File: src/rtl/usd_cmd_arbiter.sv
// rtl/usd_cmd_arbiter.sv - round-robin share of the uSD command/result FIFOs
// Owner queue remembers who issued each command so results route back in order.
module usd_cmd_arbiter #(
  parameter int NUM_REQ   = 2,
  parameter int OWN_DEPTH = 16
) (
  input  logic                         apuClk,
  input  logic                         sysRst,
  input  logic [NUM_REQ-1:0]           reqValid,
  input  logic [72*NUM_REQ-1:0]        reqData,
  output logic [NUM_REQ-1:0]           reqReady,
  output logic [NUM_REQ-1:0]           respValid,
  output logic [35:0]                  respData,
  input  logic [NUM_REQ-1:0]           respReady,
  output logic [71:0]                  cmdFifoData,
  output logic                         cmdFifoWrEn,
  input  logic                         cmdFifoFull,
  input  logic [35:0]                  resultFifoData,
  output logic                         resultFifoRdEn,
  input  logic                         resultFifoEmpty,
  output logic [$clog2(OWN_DEPTH):0]   outstanding,
  output logic                         orphanErr
);

  localparam int RW = (NUM_REQ > 1) ? $clog2(NUM_REQ) : 1;
  localparam int PW = $clog2(OWN_DEPTH);
  localparam logic [PW:0] DEPTH_C = (PW+1)'(OWN_DEPTH);

  localparam logic [1:0] R_IDLE = 2'd0;
  localparam logic [1:0] R_READ = 2'd1;
  localparam logic [1:0] R_CAP  = 2'd2;
  localparam logic [1:0] R_HOLD = 2'd3;

  logic [RW-1:0] rr_ptr_q, rr_ptr_d;
  logic [71:0]   cmd_data_q, cmd_data_d;
  logic          cmd_wr_q, cmd_wr_d;
  logic [RW-1:0] own_mem_q [OWN_DEPTH];
  logic [PW-1:0] wr_ptr_q, wr_ptr_d, rd_ptr_q, rd_ptr_d;
  logic [PW:0]   count_q, count_d;
  logic [1:0]    state_q, state_d;
  logic [RW-1:0] owner_q, owner_d;
  logic [35:0]   resp_data_q, resp_data_d;
  logic          orphan_q, orphan_d;

  logic          grant_vld, accept, pop;
  logic [RW-1:0] grant_idx, cand;

  // First requesting index at or after rr_ptr_q; descending loop so the nearest wins.
  always_comb begin
    grant_vld = 1'b0;
    grant_idx = '0;
    cand      = '0;
    for (int k = NUM_REQ - 1; k >= 0; k--) begin
      cand = RW'((int'(rr_ptr_q) + k) % NUM_REQ);
      if (reqValid[cand]) begin
        grant_vld = 1'b1;
        grant_idx = cand;
      end
    end
  end

  assign accept   = grant_vld && !cmdFifoFull && !cmd_wr_q && (count_q < DEPTH_C);
  assign pop      = (state_q == R_CAP) && (count_q != '0);
  assign reqReady = accept ? (NUM_REQ'(1) << grant_idx) : '0;

  always_comb begin
    rr_ptr_d   = rr_ptr_q;
    cmd_data_d = cmd_data_q;
    cmd_wr_d   = 1'b0;
    wr_ptr_d   = wr_ptr_q;
    rd_ptr_d   = rd_ptr_q;
    count_d    = count_q;
    if (accept) begin
      rr_ptr_d   = RW'((int'(grant_idx) + 1) % NUM_REQ);
      cmd_data_d = reqData[72*grant_idx +: 72];
      cmd_wr_d   = 1'b1;
      wr_ptr_d   = wr_ptr_q + PW'(1);
    end
    if (pop) rd_ptr_d = rd_ptr_q + PW'(1);
    case ({accept, pop})
      2'b10:   count_d = count_q + (PW+1)'(1);
      2'b01:   count_d = count_q - (PW+1)'(1);
      default: count_d = count_q;
    endcase
  end

  always_comb begin
    state_d     = state_q;
    owner_d     = owner_q;
    resp_data_d = resp_data_q;
    orphan_d    = 1'b0;
    case (state_q)
      R_IDLE: if (!resultFifoEmpty) state_d = R_READ;
      R_READ: state_d = R_CAP;
      R_CAP: begin
        resp_data_d = resultFifoData;
        if (count_q != '0) begin
          owner_d = own_mem_q[rd_ptr_q];
          state_d = R_HOLD;
        end else begin
          orphan_d = 1'b1;
          state_d  = R_IDLE;
        end
      end
      R_HOLD: if (respReady[owner_q]) state_d = R_IDLE;
      default: state_d = R_IDLE;
    endcase
  end

  always_ff @(posedge apuClk) begin
    if (sysRst) begin
      rr_ptr_q    <= '0;
      cmd_data_q  <= '0;
      cmd_wr_q    <= 1'b0;
      wr_ptr_q    <= '0;
      rd_ptr_q    <= '0;
      count_q     <= '0;
      state_q     <= R_IDLE;
      owner_q     <= '0;
      resp_data_q <= '0;
      orphan_q    <= 1'b0;
    end else begin
      rr_ptr_q    <= rr_ptr_d;
      cmd_data_q  <= cmd_data_d;
      cmd_wr_q    <= cmd_wr_d;
      wr_ptr_q    <= wr_ptr_d;
      rd_ptr_q    <= rd_ptr_d;
      count_q     <= count_d;
      state_q     <= state_d;
      owner_q     <= owner_d;
      resp_data_q <= resp_data_d;
      orphan_q    <= orphan_d;
    end
  end

  // Entries are only read below count_q, so the storage needs no reset.
  always_ff @(posedge apuClk) begin
    if (accept) own_mem_q[wr_ptr_q] <= grant_idx;
  end

  assign cmdFifoData    = cmd_data_q;
  assign cmdFifoWrEn    = cmd_wr_q;
  assign resultFifoRdEn = (state_q == R_READ);
  assign respValid      = (state_q == R_HOLD) ? (NUM_REQ'(1) << owner_q) : '0;
  assign respData       = resp_data_q;
  assign outstanding    = count_q;
  assign orphanErr      = orphan_q;

endmodule

File: config.mk
export PLATFORM = asap7
export DESIGN_NAME = usd_cmd_arbiter
export DESIGN_NICKNAME = d
export VERILOG_FILES = /design/src/rtl/usd_cmd_arbiter.sv
export SDC_FILE = /design/constraint.sdc
export NUM_CORES = 1
export LEC_CHECK = 0
export BUFFER_PORTS_ARGS = -buffer_cell BUFx2_ASAP7_75t_R
export CORE_ASPECT_RATIO = 1.1
export CORE_MARGIN = 1.2
export CORE_UTILIZATION = 45
export CORNER = BC
export CTS_CLUSTER_DIAMETER = 15
export DETAILED_ROUTE_END_ITERATION = 6
export PLACE_DENSITY = 0.78
export REMOVE_ABC_BUFFERS = 1
export SLEW_MARGIN = 20
export SYNTH_ARGS = -nofsm -noshare
export SYNTH_HDL_FRONTEND = slang
export SYNTH_SLANG_ARGS = --single-unit
File: constraint.sdc
# times in ps, capacitances in fF
create_clock -name apuClk -period 290 [get_ports apuClk]
set_clock_uncertainty 20 [all_clocks]
set_input_delay 29 -clock apuClk [delete_from_list [all_inputs] [get_ports apuClk]]
set_output_delay 29 -clock apuClk [all_outputs]
set_load 0.5 [all_outputs]
Yosys cells after proc, flatten, opt, wreduce, memory -nomap -nowiden
Memory sizes are Yosys's and may differ from the RTL's. A register that Yosys moved wholly into a read port is not among the register bits.
Cells that the tools add are included.
W data, S select, Z words.
{"block": "totals", "regBits": 126, "ram_bits": 16, "inputBits": 188, "out_inout_bits": 120, "wordCells": 64, "memories": 1}
{"name": "own_mem_q", "depth": 16, "width": 1, "read_ports": 1, "rd_clocked_by_memory_dff": 1, "wr": 1, "line": "37", "text": "logic [RW-1:0] own_mem_q [OWN_DEPTH];"}
{"block": "classes", "add_sub_neg": 6, "n_mul": 1, "magnitude_cmp": 4, "n_eq_ne": 7, "shift": 3, "n_mux": 20, "bitwise_logic": 1, "reduce_logical": 12}
{"op": "$shiftx A144 B9 Y72", "n": 1}
{"op": "$mux W1", "n": 13}
{"op": "$mux W2", "n": 5}
{"op": "$pmux W5 S2", "n": 1}
{"op": "$add A4 B1 Y4 const B", "n": 2}
{"op": "$pmux W2 S4", "n": 1}
{"op": "$eq A2 B2 Y1 const B", "n": 3}
{"op": "$lt A1 B2 Y1 const B", "n": 3}
{"op": "$add A5 B1 Y5 const B", "n": 1}
{"op": "$lt A5 B5 Y1 const B", "n": 1}
{"op": "$mul A4 B1 Y5 const A", "n": 1}
{"op": "$reduce_bool A5 Y1", "n": 1}
{"op": "$sub A5 B1 Y5 const B", "n": 1}
{"op": "$eq A2 B1 Y1 const B", "n": 2}
{"op": "$logic_and A1 B1 Y1", "n": 4}
{"op": "$ne A2 B2 Y1 const B", "n": 2}
{"op": "$reduce_and A2 Y1", "n": 2}
{"op": "$shl A1 B1 Y2 const A", "n": 2}
{"op": "$add A1 B1 Y1 const B", "n": 2}
{"op": "$logic_not A1 Y1", "n": 2}
{"op": "$logic_not A2 Y1", "n": 1}
{"op": "$reduce_bool A2 Y1", "n": 1}
{"op": "$reduce_or A2 Y1", "n": 1}
{"op": "$not A1 Y1", "n": 1}

Longest topological paths before layout
Gate-level depths: netlist of the first run.
{"block": "logic_depth", "word_depth": 10, "mapped_depth": 13, "ltp_nobuf": 11}

Worst setup path before layout of the first run
OpenSTA, ideal clock, no wires.
{"block": "synth_timing", "path_kind": "reg-to-reg", "start": "register count_q[4], in the netlist outstanding[4]", "end": "register count_q[3], in the netlist outstanding[3]", "setup_time_ps": 15.0, "arrival_ps": 286.3, "t_required_ps": 255.0, "setup_slack_ps": -31.3, "path_stages_with_launch": 14, "path_buffers": 2, "synth_period_minus_slack_ps": 321.3, "cell_sequence": "DFFHQNx1 > NAND2x1 > OR3x2 > BUFx6f > BUFx6f > AND2x2 > FAx1 > INVx1 > FAx1 > INVx1 > OR4x1 > OA22x2 > XNOR2x2 > AND2x2"}
{"block": "synth_between", "elab_chain_len": 4, "elab_cells_between_ends": 8, "cone_classes": "order compare (1); eq/ne (2); mux (1); reduce/logical (4)"}
{"element": "start, declared", "line": "39", "text": "logic [PW:0] count_q, count_d;"}
{"element": "start signal, assigned", "line": "128", "text": "count_q <= count_d;"}
{"element": "$lt A5 B5 Y1 / $reduce_bool A5 Y1 (equally long branches)", "line": "62, 63"}
{"element": "$logic_and A1 B1 Y1, on equally long branches", "line": "62, 63"}
{"element": "$eq A2 B1 Y1 / $eq A2 B2 Y1 (equally long branches)", "line": "80", "text": "case ({accept, pop})"}
{"element": "$pmux W5 S2 / $reduce_bool A2 Y1 (equally long branches)"}
Several ways; a longest one is shown, not always the timed one.
A chain may end at the register's enable or synchronous reset.

Final worst setup path of the first run
{"block": "layout_timing", "start": "register count_q[4], in the netlist outstanding[4]", "end": "register cmd_data_q[8], in the netlist cmdFifoData[8]"}
{"block": "layout_between", "elab_chain_len": 2}
{"element": "$lt A5 B5 Y1", "line": "62", "text": "assign accept = grant_vld && !cmdFifoFull && !cmd_wr_q && (count_q < DEPTH_C);"}
{"element": "$logic_and A1 B1 Y1", "line": "62"}
{"element": "end signal, assigned", "line": "124", "text": "cmd_data_q <= cmd_data_d;"}
{"element": "end, declared", "line": "35", "text": "logic [71:0] cmd_data_q, cmd_data_d;"}
Every way passes these cells.

==> impl_metrics.yaml, run 1 <==
outcome:
  outcome: "finished, violations left"
  violations: "negative setup slack"
finish:
  drive_above_1_share: 0.708
  area_growth_pct: 61.8
  nets: 1584
  antenna_cells: 0
die:
  start_util: 0.465
  die_w_um: 16.3
  rows: 55
  core-area_um2: 204
  fp.dieH_um: 17.7
  top_level_ports: 308
  die_area_um2: 287
setup_path:
  reg2regPathDepth: 7
  start_kind: "flip-flop"
  cp.required_ps: 327
  cp.arrival_ps: 337
  worst-path-max-fanout: 86
  endpoint_kind: "flip-flop"
  worstSetupPathType: "flip-flop to flip-flop"
logic_synthesis:
  syn_inst: 701
  yosysMostFrequentCell: "DFFHQNx1"
  yosysTopAreaCell: "DFFHQNx1"
  synthArstFlopShare: 0
  yosysTopAreaCellShare: 0.438
  ys.warnings.count: 1
  netlist_area_um2: 95.1
  synth_seq_cells: 143
  synthesis.area_per_instance_um2: 0.136
  synth.distinct_cells: 33
  synthTopCellsByArea: "DFFHQNx1 44%, AO222x2 13%, AND2x2 7.0%, INVx1 6.3%, OA211x2 5.8%"
  synth_ff_type: "DFFHQNx1"
  synth_common_cells: "143 x DFFHQNx1, 138 x INVx1, 76 x AND2x2"
  yosysSeqAreaShare: 0.438
min_path:
  whs_path_depth: 5
  min_path_type: "input pin to flip-flop"
timing:
  rsz0062_at_grt: "yes"
  post-route-min-period_ps: 300
  finalWorstSetupSlack_ps: -10.0
  max_freq_mhz: 3330
  slew_violations: 0
  post-route-period-util: 1.03
  tightest_slew_ps: 210
  setup_viol: 31
  relSlewSlack: 0.345
  hold_viol_final: 0
clocking:
  clk_path_buf_depth: 2
  cts-buffers-inserted: 17
  cts_root_buf: "BUFx4"
  numClockSinks: 143
  cts_tree: "done"
  htree_levels: 4
  path_clk_slew_ps: 12
  clk-insertion-delay-late_ps: 61
power:
  power.density_nw_per_um2: 16100
  p_total_w: 0.00248
  ir_worst_vdd_mv: 7.00
  leakage_nw: 99.1
place:
  hpwlAfterDp_mm: 1.90
  io_buffers: 307
  place_ws_ps: -4.54
  gp_congestion: 0.564
route:
  totalWireLength_mm: 3.79
  via_count: 10500
  first_pass_iters: 4
  routed_via_density: 6.91
  drc: 0
  routedWlPerCell_um: 2.50
  drtIter0Drc: 334
  drtAntennaViolNets: 0
run:
  maxCapViolCount: 0
grt:
  grt_usage: 0.129
  grt_pass1_wl_mm: 4.64
  grt_overflow_total: 0
  grt_pass1_vias: 8881
  grt_max_degree: 87
[cells in the final DEF, fill, tap and decap left out, drive strengths merged, types with 11 or more instances in the layout]
cell,synthesis,routed
AND2,85,85
INV,138,144
NOR2,14,14
BUF,57,755
DFFHQN,143,143
OR4,11,11
OR3,49,49
OA211,47,47
NAND2,22,22
AO222,72,72
[metal layers]
| layer | up-vias | GRT usage | wire, µm | part of all wire |
|---|---|---|---|---|
| M1 | 3826 | - | - | - |
| M5 | 6 | 0.0773 | 395 | 0.10 |
| M2 | 5231 | 0.241 | 1010 | 0.27 |
| M7 | - | 0 | 0 | 0 |
| M4 | 321 | 0.0539 | 491 | 0.13 |
| M6 | 0 | 0 | 0 | 0 |
| M3 | 1098 | 0.261 | 1890 | 0.50 |
[cell type report]
cell class,count,area [µm²]
multi-input combinational,363,42.3
sequential,143,41.7
tap,110,3.21
inverter,138,6.05
clock buffer,24,5.74
fill,777,50.5
clock inverter,8,1.27
timing repair buffer,731,53.7
[state kept, by name, indices dropped and copies added (netlist names)]
name / count
cmdFifoData: 72
respData: 36
own_mem_q: 16
outstanding: 5
rd_ptr_q: 4
wr_ptr_q: 4
state_q: 2
cmdFifoWrEn: 1
orphanErr: 1
owner_q: 1
rr_ptr_q: 1
[kinds of logic (layout without fill, tap and decap cells)]
| family | Yosys count | after routing | share of synthesized area |
|---|---|---|---|
| AOI/OAI and AO/OA | 149 | 149 | 0.224 |
| xor gates and xnor gates | 6 | 6 | 0.0103 |
| adders and majority gates | 2 | 2 | 0.00429 |
| buffers and inverters | 195 | 901 | 0.120 |
| DFF | 143 | 143 | 0.438 |
| and+or+nand+nor | 206 | 206 | 0.203 |
[power by group]
group / total (W) / internal [W] / switching (W)
sequential: 0.000887 / 0.000851 / 0.0000364
combinational: 0.000654 / 0.000391 / 0.000263
clock: 0.000939 / 0.000589 / 0.000350
total: 0.00248 / 0.00183 / 0.000649
[final timing paths]
check	startpoint	end	slack (ps)
worst max-delay path	outstanding[4]	cmdFifoData[8]	-10
worst min-delay path	reqValid[1]	own_mem_q[6]	2
worst max register to register	outstanding[4]	cmdFifoData[8]	-10
worst min register to register	own_mem_q[0]	own_mem_q[0]	16
[metrics by stage]
step	instances	area [µm²]	setup TNS, ps	util	hold slack, ps
after CTS	1342	141	-0.617	0.690	-25.5
after floorplan	644	89.8	-3118	-	3.73
after detailed placement	1083	117	-4.54	0.574	15.5
final	1517	154	-192	0.753	1.99
after global placement	1083	117	-0.407	0.574	15.2
after global routing	1517	154	-42.2	0.753	0.114
[critical path: stages, from the launching register on]
cell	delay [ps]
DFFHQNx2	50
NAND2x2	12
OR3x2	27
BUFx3	43
AO222x2	52
BUFx2	15
AND2x2	15
BUFx2	15
[timing repair]
item	4_1_cts	5_1_grt
hold buffers	227	175
pin swaps	5	3
resized for setup	2	2
setup buffers	0	0
endpoints found under the setup margin	1	24
endpoints found under the hold margin	124	86
gates cloned	0	0
Power figures use the tool's default switching activity.
==> inputs of run 2 (changes only) <==
--- a/config.mk
+++ b/config.mk
@@ -8,11 +8,11 @@
 export BUFFER_PORTS_ARGS = -buffer_cell BUFx2_ASAP7_75t_R
 export CORE_ASPECT_RATIO = 1.1
 export CORE_MARGIN = 1.2
-export CORE_UTILIZATION = 45
+export CORE_UTILIZATION = 54
 export CORNER = BC
 export CTS_CLUSTER_DIAMETER = 15
 export DETAILED_ROUTE_END_ITERATION = 6
-export PLACE_DENSITY = 0.78
+export PLACE_DENSITY = 0.88
 export REMOVE_ABC_BUFFERS = 1
 export SLEW_MARGIN = 20
 export SYNTH_ARGS = -nofsm -noshare
==> constraint.sdc (replaced) <==
# times in ps, capacitances in fF
create_clock -name apuClk -period 350 [get_ports apuClk]
set_clock_uncertainty 20 [all_clocks]
set_input_delay 35 -clock apuClk [delete_from_list [all_inputs] [get_ports apuClk]]
set_output_delay 35 -clock apuClk [all_outputs]
set_load 0.5 [all_outputs]
==> run 2 against run 1 <==
The run ends with negative hold slack unresolved. Sequential cell count is the same. Sequential power fell by 17%. Power shrank 19%. Clock power shrank 20%. Die area down 14%. Final cell count decreased by 4.6%. Critical endpoint is now outstanding[3]. Final area decreased by 3.8%. Global-route usage is 3.7 points higher. Critical path depth is 4 higher. Largest cell class unchanged. Combinational power shrank 19%. First-iteration DRC count is 33% higher. Core utilization increased by 10 points.
==> impl_metrics.yaml, run 2 (synthesis results as in run 1) <==
outcome:
  outcome: "finished, violations left"
  violations: "negative hold slack"
die:
  die_area_um2: 246
  core-area_um2: 173
  fp.dieH_um: 16.3
  start_util: 0.549
  rows: 51
  top_level_ports: 308
  die_w_um: 15.1
power:
  ir_worst_vdd_mv: 5.12
  power.density_nw_per_um2: 13600
  p_sw_w: 0.000513
  pwr-share-comb: 0.262
  power_frac_seq: 0.366
  power_frac_clock: 0.373
  sw_frac_of_total: 0.254
  leakage_nw: 95.3
  p_total_w: 0.00202
  intPower_w: 0.00150
finish:
  area_growth_pct: 55.7
  drive_above_1_share: 0.692
  layout.cells.non_filler: 1447
  fillerInstances: 525
  utilization: 0.855
  layout_common_cells: "663 x BUFx2, 143 x DFFHQNx1, 137 x INVx1, 76 x AND2x2, 72 x AO222x2"
  layout_commonest_cell: "BUFx2"
  antenna_cells: 0
  nets: 1524
  largest_reg_flops: 72
timing:
  relSlewSlack: 0.370
  rsz0062_at_grt: "no"
  setup_viol: 0
  tightest_slew_ps: 202
  post-route-min-period_ps: 320
  hold_viol_final: 2
  slew_violations: 0
  max_freq_mhz: 3120
  post-route-period-util: 0.915
  fin_hold_ws_ps: -0.668
  tns_ps: 0
setup_path:
  crit_chain: "AND5x1 -> NOR3x1 -> AND2x2 -> FAx1 -> INVx1 -> FAx1 -> INVx1 -> OR4x1 -> OA22x2 -> XNOR2x2 -> AND2x2"
  start_kind: "flip-flop"
  crit_slowest_cell: "DFFHQNx1"
  crit_buf_inv: 2
  worst-path-max-fanout: 5
  endpoint_kind: "flip-flop"
  worstSetupPathType: "flip-flop to flip-flop"
  r2r_slack_ps: 30
  crit_family: "simple AND/OR/NAND/NOR gates"
  cp.required_ps: 387
  critPathMaxStageDelay_ps: 47
  cp.arrival_ps: 357
min_path:
  min_path_type: "input pin to flip-flop"
clocking:
  cts-buffers-inserted: 17
  cts_tree: "done"
  htree_levels: 4
  clk_path_buf_depth: 2
  numClockSinks: 143
  path_clk_slew_ps: 11
  cts_root_buf: "BUFx4"
  clk-insertion-delay-late_ps: 64
route:
  totalWireLength_mm: 4.05
  routedWlPerCell_um: 2.80
  drtIter0Drc: 445
  routed_via_density: 7.45
  drc: 0
  drtAntennaViolNets: 0
  via_count: 10800
  first_pass_iters: 4
grt:
  grt_usage: 0.166
  grt_max_degree: 87
  grt_overflow_total: 0
  grt_pass1_wl_mm: 5.04
  grt_pass1_vias: 9255
run:
  maxCapViolCount: 0
place:
  hpwlAfterDp_mm: 1.87
  io_buffers: 307
  placed_cells: 1062
  gp_congestion: 0.571
==> run 2: changes by cell type in the layout (fill, tap and decap cells not counted), moves of 2 or more <==
cell and change:
CKINVDCx5p33 -2, BUFx3 -14, INVx3 +2, BUFx24 -2, INVx6 -3, BUFx12 +5
BUFx2 -47
==> run 2: power groups by stage <==
stage	sequential, W	combinational [W]	clock, W
2_1_floorplan	0.000752	0.000244	0
3_3_place_gp	0.000751	0.000365	0
3_5_place_dp	0.000752	0.000369	0
4_1_cts	0.000734	0.000450	0.000740
5_1_grt	0.000739	0.000539	0.000767
6_report	0.000737	0.000528	0.000752
==> run 2: through the flow <==
step	instance area, µm²	setup slack (ps)
2_1_floorplan	89.8	-19.4
3_3_place_gp	116	36.1
4_1_cts	138	35.9
5_1_grt	148	23.9
3_5_place_dp	116	30.1
6_report	148	29.7
==> run 2: layout make-up <==
cell class / instances / area, µm² / area share
inverters: 138 / 6.05 / 0.0408
flip-flops and latches: 143 / 41.7 / 0.281
well taps: 102 / 2.97 / 0.0201
multi-input cells: 363 / 42.0 / 0.284
clock inverters: 4 / 0.321 / 0.00216
clock buffers: 26 / 5.92 / 0.0400
repair buffers: 671 / 49.2 / 0.332
==> run 2: what timing repair did <==
action,4_1_cts,5_1_grt
endpoints found under the hold margin,119,62
hold buffers,219,136
gates resized for setup,0,0
setup buffers,0,0
==> run 2: worst paths after layout <==
check / start / to / cells after the start
worst max-delay path: outstanding[0] / outstanding[3] / 11
worst min-delay path: resultFifoData[11] / respData[11] / 4
worst max register to register: outstanding[0] / outstanding[3] / 11
worst min register to register: own_mem_q[0] / own_mem_q[0] / 1
==> run 2: per-layer routing <==
metal	vias up	wire length (µm)	GRT usage
M1	3708	-	-
M6	0	0	0.000256
M4	384	572	0.0797
M5	2	487	0.113
M7	-	0	0.00210
M2	5349	983	0.274
M3	1339	2010	0.348
==> run 2: worst register-to-register path, delay by kind of cell (launching register included) <==
family | cells | stage delay (ps)
AND/OR/NAND/NOR | 5 | 138
flip-flops | 1 | 47
adder cells (fa/ha/maj) | 2 | 45
buffers and inverters | 2 | 25
XOR/XNOR | 1 | 20
AO/OA/AOI/OAI | 1 | 20
